### config.mk
export PLATFORM = ihp-sg13g2
export DESIGN_NAME = ps2_key_decoder
export DESIGN_NICKNAME = d
export VERILOG_FILES = /design/src/rtl/ps2_pkg.sv /design/src/rtl/ps2_event_fifo.sv /design/src/rtl/ps2_key_decoder.sv
export SDC_FILE = /design/constraint.sdc
export NUM_CORES = 1
export LEC_CHECK = 0
export ABC_AREA = 1
export ABC_CLOCK_PERIOD_IN_PS = 1760
export BUFFER_PORTS_ARGS = -buffer_cell sg13g2_buf_2
export CAP_MARGIN = 10
export CORE_ASPECT_RATIO = 2
export CORE_MARGIN = 22
export CORE_UTILIZATION = 52
export CTS_CLUSTER_DIAMETER = 60
export DETAILED_ROUTE_END_ITERATION = 8
export PLACE_DENSITY = 0.67
export SLEW_MARGIN = 20
export SYNTH_ARGS = -nofsm -noshare
export SYNTH_HDL_FRONTEND = slang
export SYNTH_HIERARCHICAL = 1
export SYNTH_SLANG_ARGS = --single-unit
### constraint.sdc
create_clock -name clk -period 1.76 [get_ports clk]
set_input_delay 0.088 -clock clk [delete_from_list [all_inputs] [get_ports clk]]
set_output_delay 0.088 -clock clk [all_outputs]
set_load 0.05 [all_outputs]
### src/rtl/ps2_pkg.sv
// Shared PS/2 set-2 decoder definitions: scan codes, prefix FSM states, event layout, ASCII map.
package ps2_pkg;

  localparam logic [7:0] SC_EXT      = 8'hE0;
  localparam logic [7:0] SC_BRK      = 8'hF0;
  localparam logic [7:0] SC_LSHIFT   = 8'h12;
  localparam logic [7:0] SC_RSHIFT   = 8'h59;
  localparam logic [7:0] SC_CTRL     = 8'h14;
  localparam logic [7:0] SC_ALT      = 8'h11;
  localparam logic [7:0] SC_CAPS     = 8'h58;
  localparam logic [7:0] SC_KP_SLASH = 8'h4A;
  localparam logic [7:0] SC_ENTER    = 8'h5A;

  typedef enum logic [1:0] {ST_IDLE, ST_EXT, ST_BRK, ST_EXT_BRK} ps2_state_t;

  localparam int unsigned EV_ASCII_LSB = 0;
  localparam int unsigned EV_CODE_LSB  = 8;
  localparam int unsigned EV_EXT_BIT   = 16;
  localparam int unsigned EV_BRK_BIT   = 17;
  localparam int unsigned EV_SHIFT_BIT = 18;
  localparam int unsigned EV_CTRL_BIT  = 19;
  localparam int unsigned EV_ALT_BIT   = 20;
  localparam int unsigned EV_CAPS_BIT  = 21;
  localparam int unsigned EV_W         = 22;

  // Field order matches the bit positions above (MSB first).
  typedef struct packed {
    logic       caps;
    logic       alt;
    logic       ctrl;
    logic       shift;
    logic       brk;
    logic       ext;
    logic [7:0] code;
    logic [7:0] ascii;
  } ps2_event_t;

  function automatic logic [7:0] letter_of(input logic [7:0] code);
    case (code)
      8'h1C: return 8'h61; 8'h32: return 8'h62; 8'h21: return 8'h63; 8'h23: return 8'h64;
      8'h24: return 8'h65; 8'h2B: return 8'h66; 8'h34: return 8'h67; 8'h33: return 8'h68;
      8'h43: return 8'h69; 8'h3B: return 8'h6A; 8'h42: return 8'h6B; 8'h4B: return 8'h6C;
      8'h3A: return 8'h6D; 8'h31: return 8'h6E; 8'h44: return 8'h6F; 8'h4D: return 8'h70;
      8'h15: return 8'h71; 8'h2D: return 8'h72; 8'h1B: return 8'h73; 8'h2C: return 8'h74;
      8'h3C: return 8'h75; 8'h2A: return 8'h76; 8'h1D: return 8'h77; 8'h22: return 8'h78;
      8'h35: return 8'h79; 8'h1A: return 8'h7A;
      default: return 8'h00;
    endcase
  endfunction

  function automatic logic [7:0] symbol_of(input logic [7:0] code, input logic shift);
    case (code)
      8'h45: return shift ? 8'h29 : 8'h30;
      8'h16: return shift ? 8'h21 : 8'h31;
      8'h1E: return shift ? 8'h40 : 8'h32;
      8'h26: return shift ? 8'h23 : 8'h33;
      8'h25: return shift ? 8'h24 : 8'h34;
      8'h2E: return shift ? 8'h25 : 8'h35;
      8'h36: return shift ? 8'h5E : 8'h36;
      8'h3D: return shift ? 8'h26 : 8'h37;
      8'h3E: return shift ? 8'h2A : 8'h38;
      8'h46: return shift ? 8'h28 : 8'h39;
      8'h0E: return shift ? 8'h7E : 8'h60;
      8'h4E: return shift ? 8'h5F : 8'h2D;
      8'h55: return shift ? 8'h2B : 8'h3D;
      8'h54: return shift ? 8'h7B : 8'h5B;
      8'h5B: return shift ? 8'h7D : 8'h5D;
      8'h5D: return shift ? 8'h7C : 8'h5C;
      8'h4C: return shift ? 8'h3A : 8'h3B;
      8'h52: return shift ? 8'h22 : 8'h27;
      8'h41: return shift ? 8'h3C : 8'h2C;
      8'h49: return shift ? 8'h3E : 8'h2E;
      8'h4A: return shift ? 8'h3F : 8'h2F;
      8'h29: return 8'h20;
      8'h66: return 8'h08;
      8'h0D: return 8'h09;
      8'h5A: return 8'h0A;
      8'h76: return 8'h1B;
      default: return 8'h00;
    endcase
  endfunction

  function automatic logic [7:0] ascii_of(input logic [7:0] code, input logic ext,
                                          input logic shift, input logic caps, input logic ctrl);
    logic [7:0] lc;
    lc = letter_of(code);
    if (ext) begin
      if (code == SC_KP_SLASH) return 8'h2F;
      if (code == SC_ENTER) return 8'h0A;
      return 8'h00;
    end
    if (lc != 8'h00) begin
      if (ctrl) return (lc - 8'h20) & 8'h1F;
      return (shift ^ caps) ? (lc - 8'h20) : lc;
    end
    return symbol_of(code, shift);
  endfunction

endpackage

### src/rtl/ps2_event_fifo.sv
// Event FIFO with a registered head word, valid flag and drop-on-full overflow pulse.
module ps2_event_fifo #(
  parameter int unsigned FIFO_DEPTH = 8,
  parameter int unsigned DATA_W     = 32
) (
  input  logic              clk,
  input  logic              reset,
  input  logic              push,
  input  logic [DATA_W-1:0] wdata,
  input  logic              pop,
  output logic              valid,
  output logic [DATA_W-1:0] rdata,
  output logic              overflow
);

  localparam int unsigned AW = (FIFO_DEPTH > 1) ? $clog2(FIFO_DEPTH) : 1;
  localparam int unsigned CW = AW + 1;

  logic [DATA_W-1:0] mem [FIFO_DEPTH];
  logic [AW-1:0]     rd_ptr, wr_ptr, rd_next;
  logic [CW-1:0]     count, count_mid, count_next;
  logic [DATA_W-1:0] head_next;
  logic              full, do_pop, do_push;

  // A pop frees a slot in the same cycle, so a push into a full FIFO alongside a pop is accepted.
  always_comb begin
    full       = (count == CW'(FIFO_DEPTH));
    do_pop     = pop & valid;
    do_push    = push & (~full | do_pop);
    rd_next    = rd_ptr + AW'(do_pop);
    count_mid  = count - CW'(do_pop);
    count_next = count_mid + CW'(do_push);
    head_next  = '0;
    if (count_mid == '0) begin
      if (do_push) head_next = wdata;
    end else begin
      head_next = mem[rd_next];
    end
  end

  always_ff @(posedge clk) begin
    if (do_push) mem[wr_ptr] <= wdata;
  end

  always_ff @(posedge clk or posedge reset) begin
    if (reset) begin
      rd_ptr   <= '0;
      wr_ptr   <= '0;
      count    <= '0;
      valid    <= 1'b0;
      rdata    <= '0;
      overflow <= 1'b0;
    end else begin
      wr_ptr   <= wr_ptr + AW'(do_push);
      rd_ptr   <= rd_next;
      count    <= count_next;
      valid    <= (count_next != '0);
      rdata    <= head_next;
      overflow <= push & full & ~do_pop;
    end
  end

endmodule

### src/rtl/ps2_key_decoder.sv
// PS/2 set-2 scan-code to key-event decoder feeding an event FIFO.
// Define PS2_BREAK_EVENT_EN to also enqueue events for non-modifier key releases.
module ps2_key_decoder
  import ps2_pkg::*;
#(
  parameter int unsigned FIFO_DEPTH = 8,
  parameter int unsigned DATA_W     = 32
) (
  input  logic              clk,
  input  logic              reset,
  input  logic              scanDone,
  input  logic [7:0]        scanCode,
  output logic              outValid,
  input  logic              outReady,
  output logic [DATA_W-1:0] outData,
  output logic              overflow,
  output logic              capsLed
);

`ifdef PS2_BREAK_EVENT_EN
  localparam bit BREAK_EVENTS = 1'b1;
`else
  localparam bit BREAK_EVENTS = 1'b0;
`endif

  ps2_state_t       state;
  ps2_event_t       ev_q, ev_c;
  logic [EV_W-1:0]  ev_bits;
  logic             done_q, rise;
  logic             lshift, rshift, lctrl, rctrl, lalt, ralt, caps, caps_held;
  logic             push_q, is_ext, is_brk, is_mod, emit;

  // Decode the incoming byte against the modifier state as it stood before this byte.
  always_comb begin
    rise   = scanDone & ~done_q;
    is_ext = (state == ST_EXT) || (state == ST_EXT_BRK);
    is_brk = (state == ST_BRK) || (state == ST_EXT_BRK);
    is_mod = (scanCode == SC_LSHIFT) || (scanCode == SC_RSHIFT) || (scanCode == SC_CTRL) ||
             (scanCode == SC_ALT) || (!is_ext && scanCode == SC_CAPS);
    emit   = !is_mod && (!is_brk || BREAK_EVENTS);
    ev_c.caps  = caps;
    ev_c.alt   = lalt | ralt;
    ev_c.ctrl  = lctrl | rctrl;
    ev_c.shift = lshift | rshift;
    ev_c.brk   = is_brk;
    ev_c.ext   = is_ext;
    ev_c.code  = scanCode;
    ev_c.ascii = ascii_of(scanCode, is_ext, lshift | rshift, caps, lctrl | rctrl);
  end

  always_ff @(posedge clk or posedge reset) begin
    if (reset) begin
      state     <= ST_IDLE;
      done_q    <= 1'b0;
      lshift    <= 1'b0;
      rshift    <= 1'b0;
      lctrl     <= 1'b0;
      rctrl     <= 1'b0;
      lalt      <= 1'b0;
      ralt      <= 1'b0;
      caps      <= 1'b0;
      caps_held <= 1'b0;
      push_q    <= 1'b0;
      ev_q      <= '0;
    end else begin
      done_q <= scanDone;
      push_q <= 1'b0;
      if (rise) begin
        if (scanCode == SC_EXT) begin
          state <= ST_EXT;
        end else if (scanCode == SC_BRK && state == ST_IDLE) begin
          state <= ST_BRK;
        end else if (scanCode == SC_BRK && state == ST_EXT) begin
          state <= ST_EXT_BRK;
        end else begin
          state <= ST_IDLE;
          // E0 12 / E0 59 are fake shifts and fall through untouched.
          case (scanCode)
            SC_LSHIFT: if (!is_ext) lshift <= !is_brk;
            SC_RSHIFT: if (!is_ext) rshift <= !is_brk;
            SC_CTRL:   if (is_ext) rctrl <= !is_brk; else lctrl <= !is_brk;
            SC_ALT:    if (is_ext) ralt <= !is_brk; else lalt <= !is_brk;
            SC_CAPS: begin
              if (!is_ext) begin
                if (is_brk) begin
                  caps_held <= 1'b0;
                end else begin
                  caps_held <= 1'b1;
                  if (!caps_held) caps <= ~caps;
                end
              end
            end
            default: ;
          endcase
          if (emit) begin
            push_q <= 1'b1;
            ev_q   <= ev_c;
          end
        end
      end
    end
  end

  assign ev_bits = ev_q;
  assign capsLed = caps;

  ps2_event_fifo #(
    .FIFO_DEPTH(FIFO_DEPTH),
    .DATA_W    (DATA_W)
  ) u_fifo (
    .clk     (clk),
    .reset   (reset),
    .push    (push_q),
    .wdata   (DATA_W'(ev_bits)),
    .pop     (outReady),
    .valid   (outValid),
    .rdata   (outData),
    .overflow(overflow)
  );

endmodule

# Yosys cells after proc, flatten, opt, wreduce, memory -nomap -nowiden
# Memories as Yosys holds them, arrays and structs flattened.
# Index checks and enable logic that the tools add are counted.
# word_totals
reg_bits	78
mem_bits_rw	176
rom_bits	896
in_bits	12
output_inout_bits	35
word_cells	173
n_memories	2
# memory_table
memory	words	width	read_ports	rd_clocked_by_memory_dff	write_ports	line_no	rtl
(name not given)	128	7	1	0	0	ps2_pkg.sv:39	case (code)
u_fifo.mem	8	22	1	0	1	ps2_event_fifo.sv:19	logic [DATA_W-1:0] mem [FIFO_DEPTH];
# classes
addsub	5
eq_ne	37
n_mux	58
bitwise	20
n_reduce_logical	26
# op_table
operator	n
7-bit one-hot mux with 26 select lines	1
8-bit by 7-bit == test with 1-bit output (second input constant)	17
8-bit two-way mux	12
5-bit two-way mux	13
8-bit by 6-bit == test with 1-bit output (second input constant)	7
6-bit AND reduction	7
8-bit by 5-bit == test with 1-bit output (second input constant)	5
32-bit two-way mux	1
22-bit two-way mux	1
7-bit two-way mux	3
1-bit two-way mux	20
6-bit two-way mux	3
8-bit by 4-bit == test with 1-bit output (second input constant)	2
8-bit == test (second input constant)	2
1-bit NOT	10
8-bit AND reduction	1
8-bit nonzero test	1
8-bit by 6-bit subtractor with 8-bit output (second input constant)	1
3-bit by 1-bit adder with 3-bit output	2
1-bit logical OR	6
2-bit two-way mux	3
1-bit bitwise AND	5
5-bit AND reduction	1
4-bit by 1-bit adder with 4-bit output	1
other kinds (12)	21

# Longest topological paths before layout
# logic_depth
word_depth	13
ltp_mapped	14

# By module
# The synthesis kept the hierarchy.
# by_module_without_submodules
module	instances	cells_per_inst	area_per_inst_um2
ps2_event_fifo	1	1606	25817.1
ps2_key_decoder	1	379	4477.9

# Worst setup path before layout
# OpenSTA, ideal clock, no wires.
# synth_timing
kind	reg-to-reg
startpoint	register u_fifo.valid
endpoint	register u_fifo.rdata[10]
t_arrival_ns	1.310
required_ns	1.643
setup_slack_ns	0.333
path_stages_with_launch	12
path_buffers	2
period_less_slack_ns	1.427
cell_sequence	dfrbpq_1 > nand2_2 > nor2_2 > nand3_1 > xnor2_1 > inv_2 > nand4_1 > buf_4 > nor2_2 > buf_8 > nand2_2 > nand2_1
# synth_via
elab_chain_cells	5
word_cells_on_any_way	9
classes_between	add/sub: 2; mux: 2; bitwise: 3; reduce/logical: 1; memory: 1
# synth_lines
item	line_no	rtl
from (decl)	ps2_event_fifo.sv:11	output logic valid,
from (signal assigned)	ps2_event_fifo.sv:57	valid <= (count_next != '0);
1-bit bitwise AND *	ps2_event_fifo.sv:28	do_pop = pop & valid;
branches (longest 3 deep; another with memory 8 x 22 bit)	n/a	
32-bit two-way mux *	ps2_event_fifo.sv:34	if (count_mid == '0) begin
via u_fifo.head_next[10]	ps2_event_fifo.sv:22	logic [DATA_W-1:0] head_next;
to (signal assigned)	ps2_event_fifo.sv:58	rdata <= head_next;
to (decl)	ps2_event_fifo.sv:12	output logic [DATA_W-1:0] rdata,
# Mark *: on every way through the listed nets, which the timed path passes.
# A chain may end at the register's enable or synchronous reset.

# Worst setup path after layout
# layout_timing
startpoint	register u_fifo.valid
endpoint	memory u_fifo/mem[3][15] (netlist bit)
# layout_via
elab_chain_cells	5
# layout_lines
item	line_no	rtl
1-bit bitwise AND	ps2_event_fifo.sv:28	
1-bit bitwise OR	ps2_event_fifo.sv:29	do_push = push & (~full | do_pop);
1-bit bitwise AND	ps2_event_fifo.sv:29	
1-bit two-way mux	ps2_event_fifo.sv:42	if (do_push) mem[wr_ptr] <= wdata;
1-bit two-way mux (not written as such)	ps2_event_fifo.sv:42	
to (decl)	ps2_event_fifo.sv:19	
# Every way passes these cells.

==> results.sh <==
export IMPL_status="complete, no violations"
export IMPL_wl_per_cell_um=26.0
export IMPL_drc=0
export IMPL_dieArea_sq_mm=0.0827
export IMPL_worstPathRequired_ns=1.90
export IMPL_cp_end_kind="flip-flop"
export IMPL_grt_max_degree=9
export IMPL_n_antenna_cell=0
export IMPL_routed_wl_mm=64.0
export IMPL_clock_sinks=333
export IMPL_placementRows=90
export IMPL_grt_overflow_total=0
export IMPL_path_class="flip-flop to flip-flop"
export IMPL_antenna_found_initial=0
export IMPL_syn_avg_cell_area_sq_um=15.3
export IMPL_global_route_usage_total_pct=10.4
export IMPL_postSynthCellCount=1985
export IMPL_synth_common_cells="nand2_1 (421), dfrbpq_1 (333), nand3_1 (285), o21ai_1 (284), nand2b_1 (227)"
export IMPL_powerDensity_mw_per_mm2=855
export IMPL_synth_top_cell_by_area="dfrbpq_1"
export IMPL_nNetsFinal=2467
export IMPL_initial_core_util_pct=52.3
export IMPL_die_y_um=385
export IMPL_numCtsBuffers=51
export IMPL_via_per_inst=5.97
export IMPL_swShare_pct=28.4
export IMPL_setup_violations=0
export IMPL_utilization_pct=62.2
export IMPL_synth_area_sq_mm=0.0303
export IMPL_hold_viol=0
export IMPL_drive_gt1_share_pct=9.51
export IMPL_critical_path_arrival_ns=1.75
export IMPL_worstSkewPairLatency_ns=0.28
export IMPL_p_switching_mw=8.75
export IMPL_first_pass_iters=5
export IMPL_hpwl_mm=49.0
export IMPL_cellLeakagePower_nw=1570
export IMPL_period_minus_slack_ns=1.61
export IMPL_cts_clk_slew_worst_paths_ns=0.02
export IMPL_ys_ff_latch=333
export IMPL_place_area_sq_mm=0.0334
export IMPL_finalInstanceArea_sq_mm=0.0361
export IMPL_ant_nets=0
export IMPL_rsz0062_at_grt="no"
export IMPL_drv_fanout=0
export IMPL_core_area_sq_mm=0.0580
export IMPL_first_iter_violations=940
export IMPL_vias=14695
export IMPL_die_w_um=215
export IMPL_ys_top_cells_by_area="dfrbpq_1 (54%), nand2_1 (10%), nand3_1 (8.5%), o21ai_1 (8.5%), nand2b_1 (6.8%)"
export IMPL_p_comb_share_pct=29.6
export IMPL_synth_main_ff_cell="dfrbpq_1"
export IMPL_p_clk_share_pct=22.9
export IMPL_ys_types=30
export IMPL_gp_congestion=0.534
export IMPL_yosysTopAreaCellShare_pct=53.8
export IMPL_place_port_buffers=46
export IMPL_grt_pass1_wl_mm=98.0
export IMPL_root_buffer="buf_16"
export IMPL_maxSlewViolCount=0
export IMPL_taps=0
export IMPL_path_common_cell="nand2_2"
export IMPL_p_seq_share_pct=47.5
export IMPL_worst_pin_slew_ns=0.352
export IMPL_yosys_warnings=4
export IMPL_fillCellCount=3074
export IMPL_startpoint_type="flip-flop"
export IMPL_power_internal_mw=22.1
export IMPL_ios=47
export IMPL_slowest_delay_ns=0.27
export IMPL_hold_class="input pin to flip-flop"
export IMPL_fin_worst_skew_ns=0.00880
export IMPL_crit_chain="nand2_2, nand4_1, nand2_2, nor3_2, nand2_1, buf_4, buf_1, o21ai_1"
export IMPL_fin_crit_sh_pct=91.5
export IMPL_cts_max_level=3
export IMPL_cts_buffer_depth=3
export IMPL_tritoncts="built"
export IMPL_grt_pass1_vias=14177
export IMPL_seq_area_frac_synth_pct=53.8
export IMPL_cp_top_family="simple AND/OR/NAND/NOR gates"
export IMPL_fmax_mhz=621
export IMPL_setup_tns_ns=0
export IMPL_slew_headroom_pct=85.9
export IMPL_cp_max_fo=8
export IMPL_ir_drop_mv=31.8
export IMPL_synth_most_common_cell="nand2_1"
export IMPL_drv_cap=0
export IMPL_area_delta_synth_final_pct=19.0
export IMPL_path_buf_inv=2
export IMPL_slowest_stage="nand2_1"
-- timing repair --
item | in CTS | in global routing
hold buffers | 1 | 0
hold endpoints to repair | 1 | 0
setup buffers | 0 | 0
gates resized for setup | 0 | 6
endpoints found under the setup margin | 0 | 13
-- final timing paths --
kind / start / endpoint / slack, ns / depth (start not counted)
setup / recovery: u_fifo/valid$_DFF_PP0_ / u_fifo/mem[3][15]$_DFFE_PP_ / 0.15 / 8
max in group asynchronous: reset / ev_bits[10]$_DFFE_PP0P_ / 1.08 / 4
setup reg to reg: u_fifo/valid$_DFF_PP0_ / u_fifo/mem[3][15]$_DFFE_PP_ / 0.15 / 8
hold / removal: scanCode[6] / ev_bits[14]$_DFFE_PP0P_ / 0.06 / 3
hold reg to reg: u_fifo/mem[3][28]$_DFFE_PP_ / u_fifo/mem[3][28]$_DFFE_PP_ / 0.28 / 2
min in group asynchronous: reset / done_q$_DFF_PP0_ / 0.21 / 2
-- worst reg2reg max path, delay by kind of cell, from the launching register on --
family / cells / stage delay [ns]
simple gates: 5 / 0.82
flops: 1 / 0.19
buf+inv: 2 / 0.35
compound gates: 1 / 0.12
-- layout make-up --
class	count	area, sq um	area share, %
inverters	117	666	1.85
flip-flops and latches	333	16300	45.2
clock buffers	58	2610	7.24
tie cells	278	2020	5.60
repair buffers	264	2340	6.50
multi-input cells	1410	12100	33.6
-- metrics by stage --
| stage | hold WS (ns) | power (mW) | std cells | setup slack [ns] |
|---|---|---|---|---|
| finish | 0.0558 | 30.8 | 2460 | 0.150 |
| global route | 0.0394 | 32.4 | 2460 | 0.00151 |
| CTS | 0.0129 | 30.9 | 2460 | 0.119 |
| detailed placement | 0.187 | 23.8 | 2401 | 0.152 |
| global placement | 0.187 | 23.5 | 2401 | 0.178 |
| floorplan | 0.120 | 20.9 | 2261 | 0.333 |
-- cells by family after synthesis --
logic type / share of synthesized area, %
simple gates: 30.3
flops: 53.8
other cells: 0.0479
buf+inv: 6.14
xor+xnor: 0.479
compound gates: 9.22
-- cells in the final DEF, fill, tap and decap left out, types with 14 or more instances in the layout --
cell / n
a21oi_1: 21
buf_1: 157
buf_16: 57
buf_2: 78
buf_4: 20
dfrbpq_1: 333
inv_1: 107
nand2_1: 420
nand2_2: 43
nand2b_1: 227
nand3_1: 285
nor2_1: 68
nor3_1: 14
o21ai_1: 284
tiehi: 256
tielo: 22
-- power groups by stage --
stage	clock, mW	sequential [mW]	combinational [mW]
finish	7.06	14.7	9.12
CTS	7.11	14.7	9.08
detailed placement	0	14.7	9.03
floorplan	0	15.0	5.87
global placement	0	14.7	8.81
global route	7.37	14.8	10.1
-- per-layer routing --
layer	wire (um)	global-route usage, %	vias up
Metal1	-	-	7423
Metal2	36600	29.3	6748
Metal3	23000	13.2	514
Metal4	4310	0.778	10
Metal5	13	0	-
-- registers in the layout, indices dropped and copies added, names as in the netlist, 2 cells and up --
signal / count
u_fifo/count: 4
state: 2
u_fifo/rd_ptr: 3
u_fifo/mem: 256
u_fifo/wr_ptr: 3
ev_bits: 21
u_fifo/rdata: 32
(Power assumes the default switching activity.)
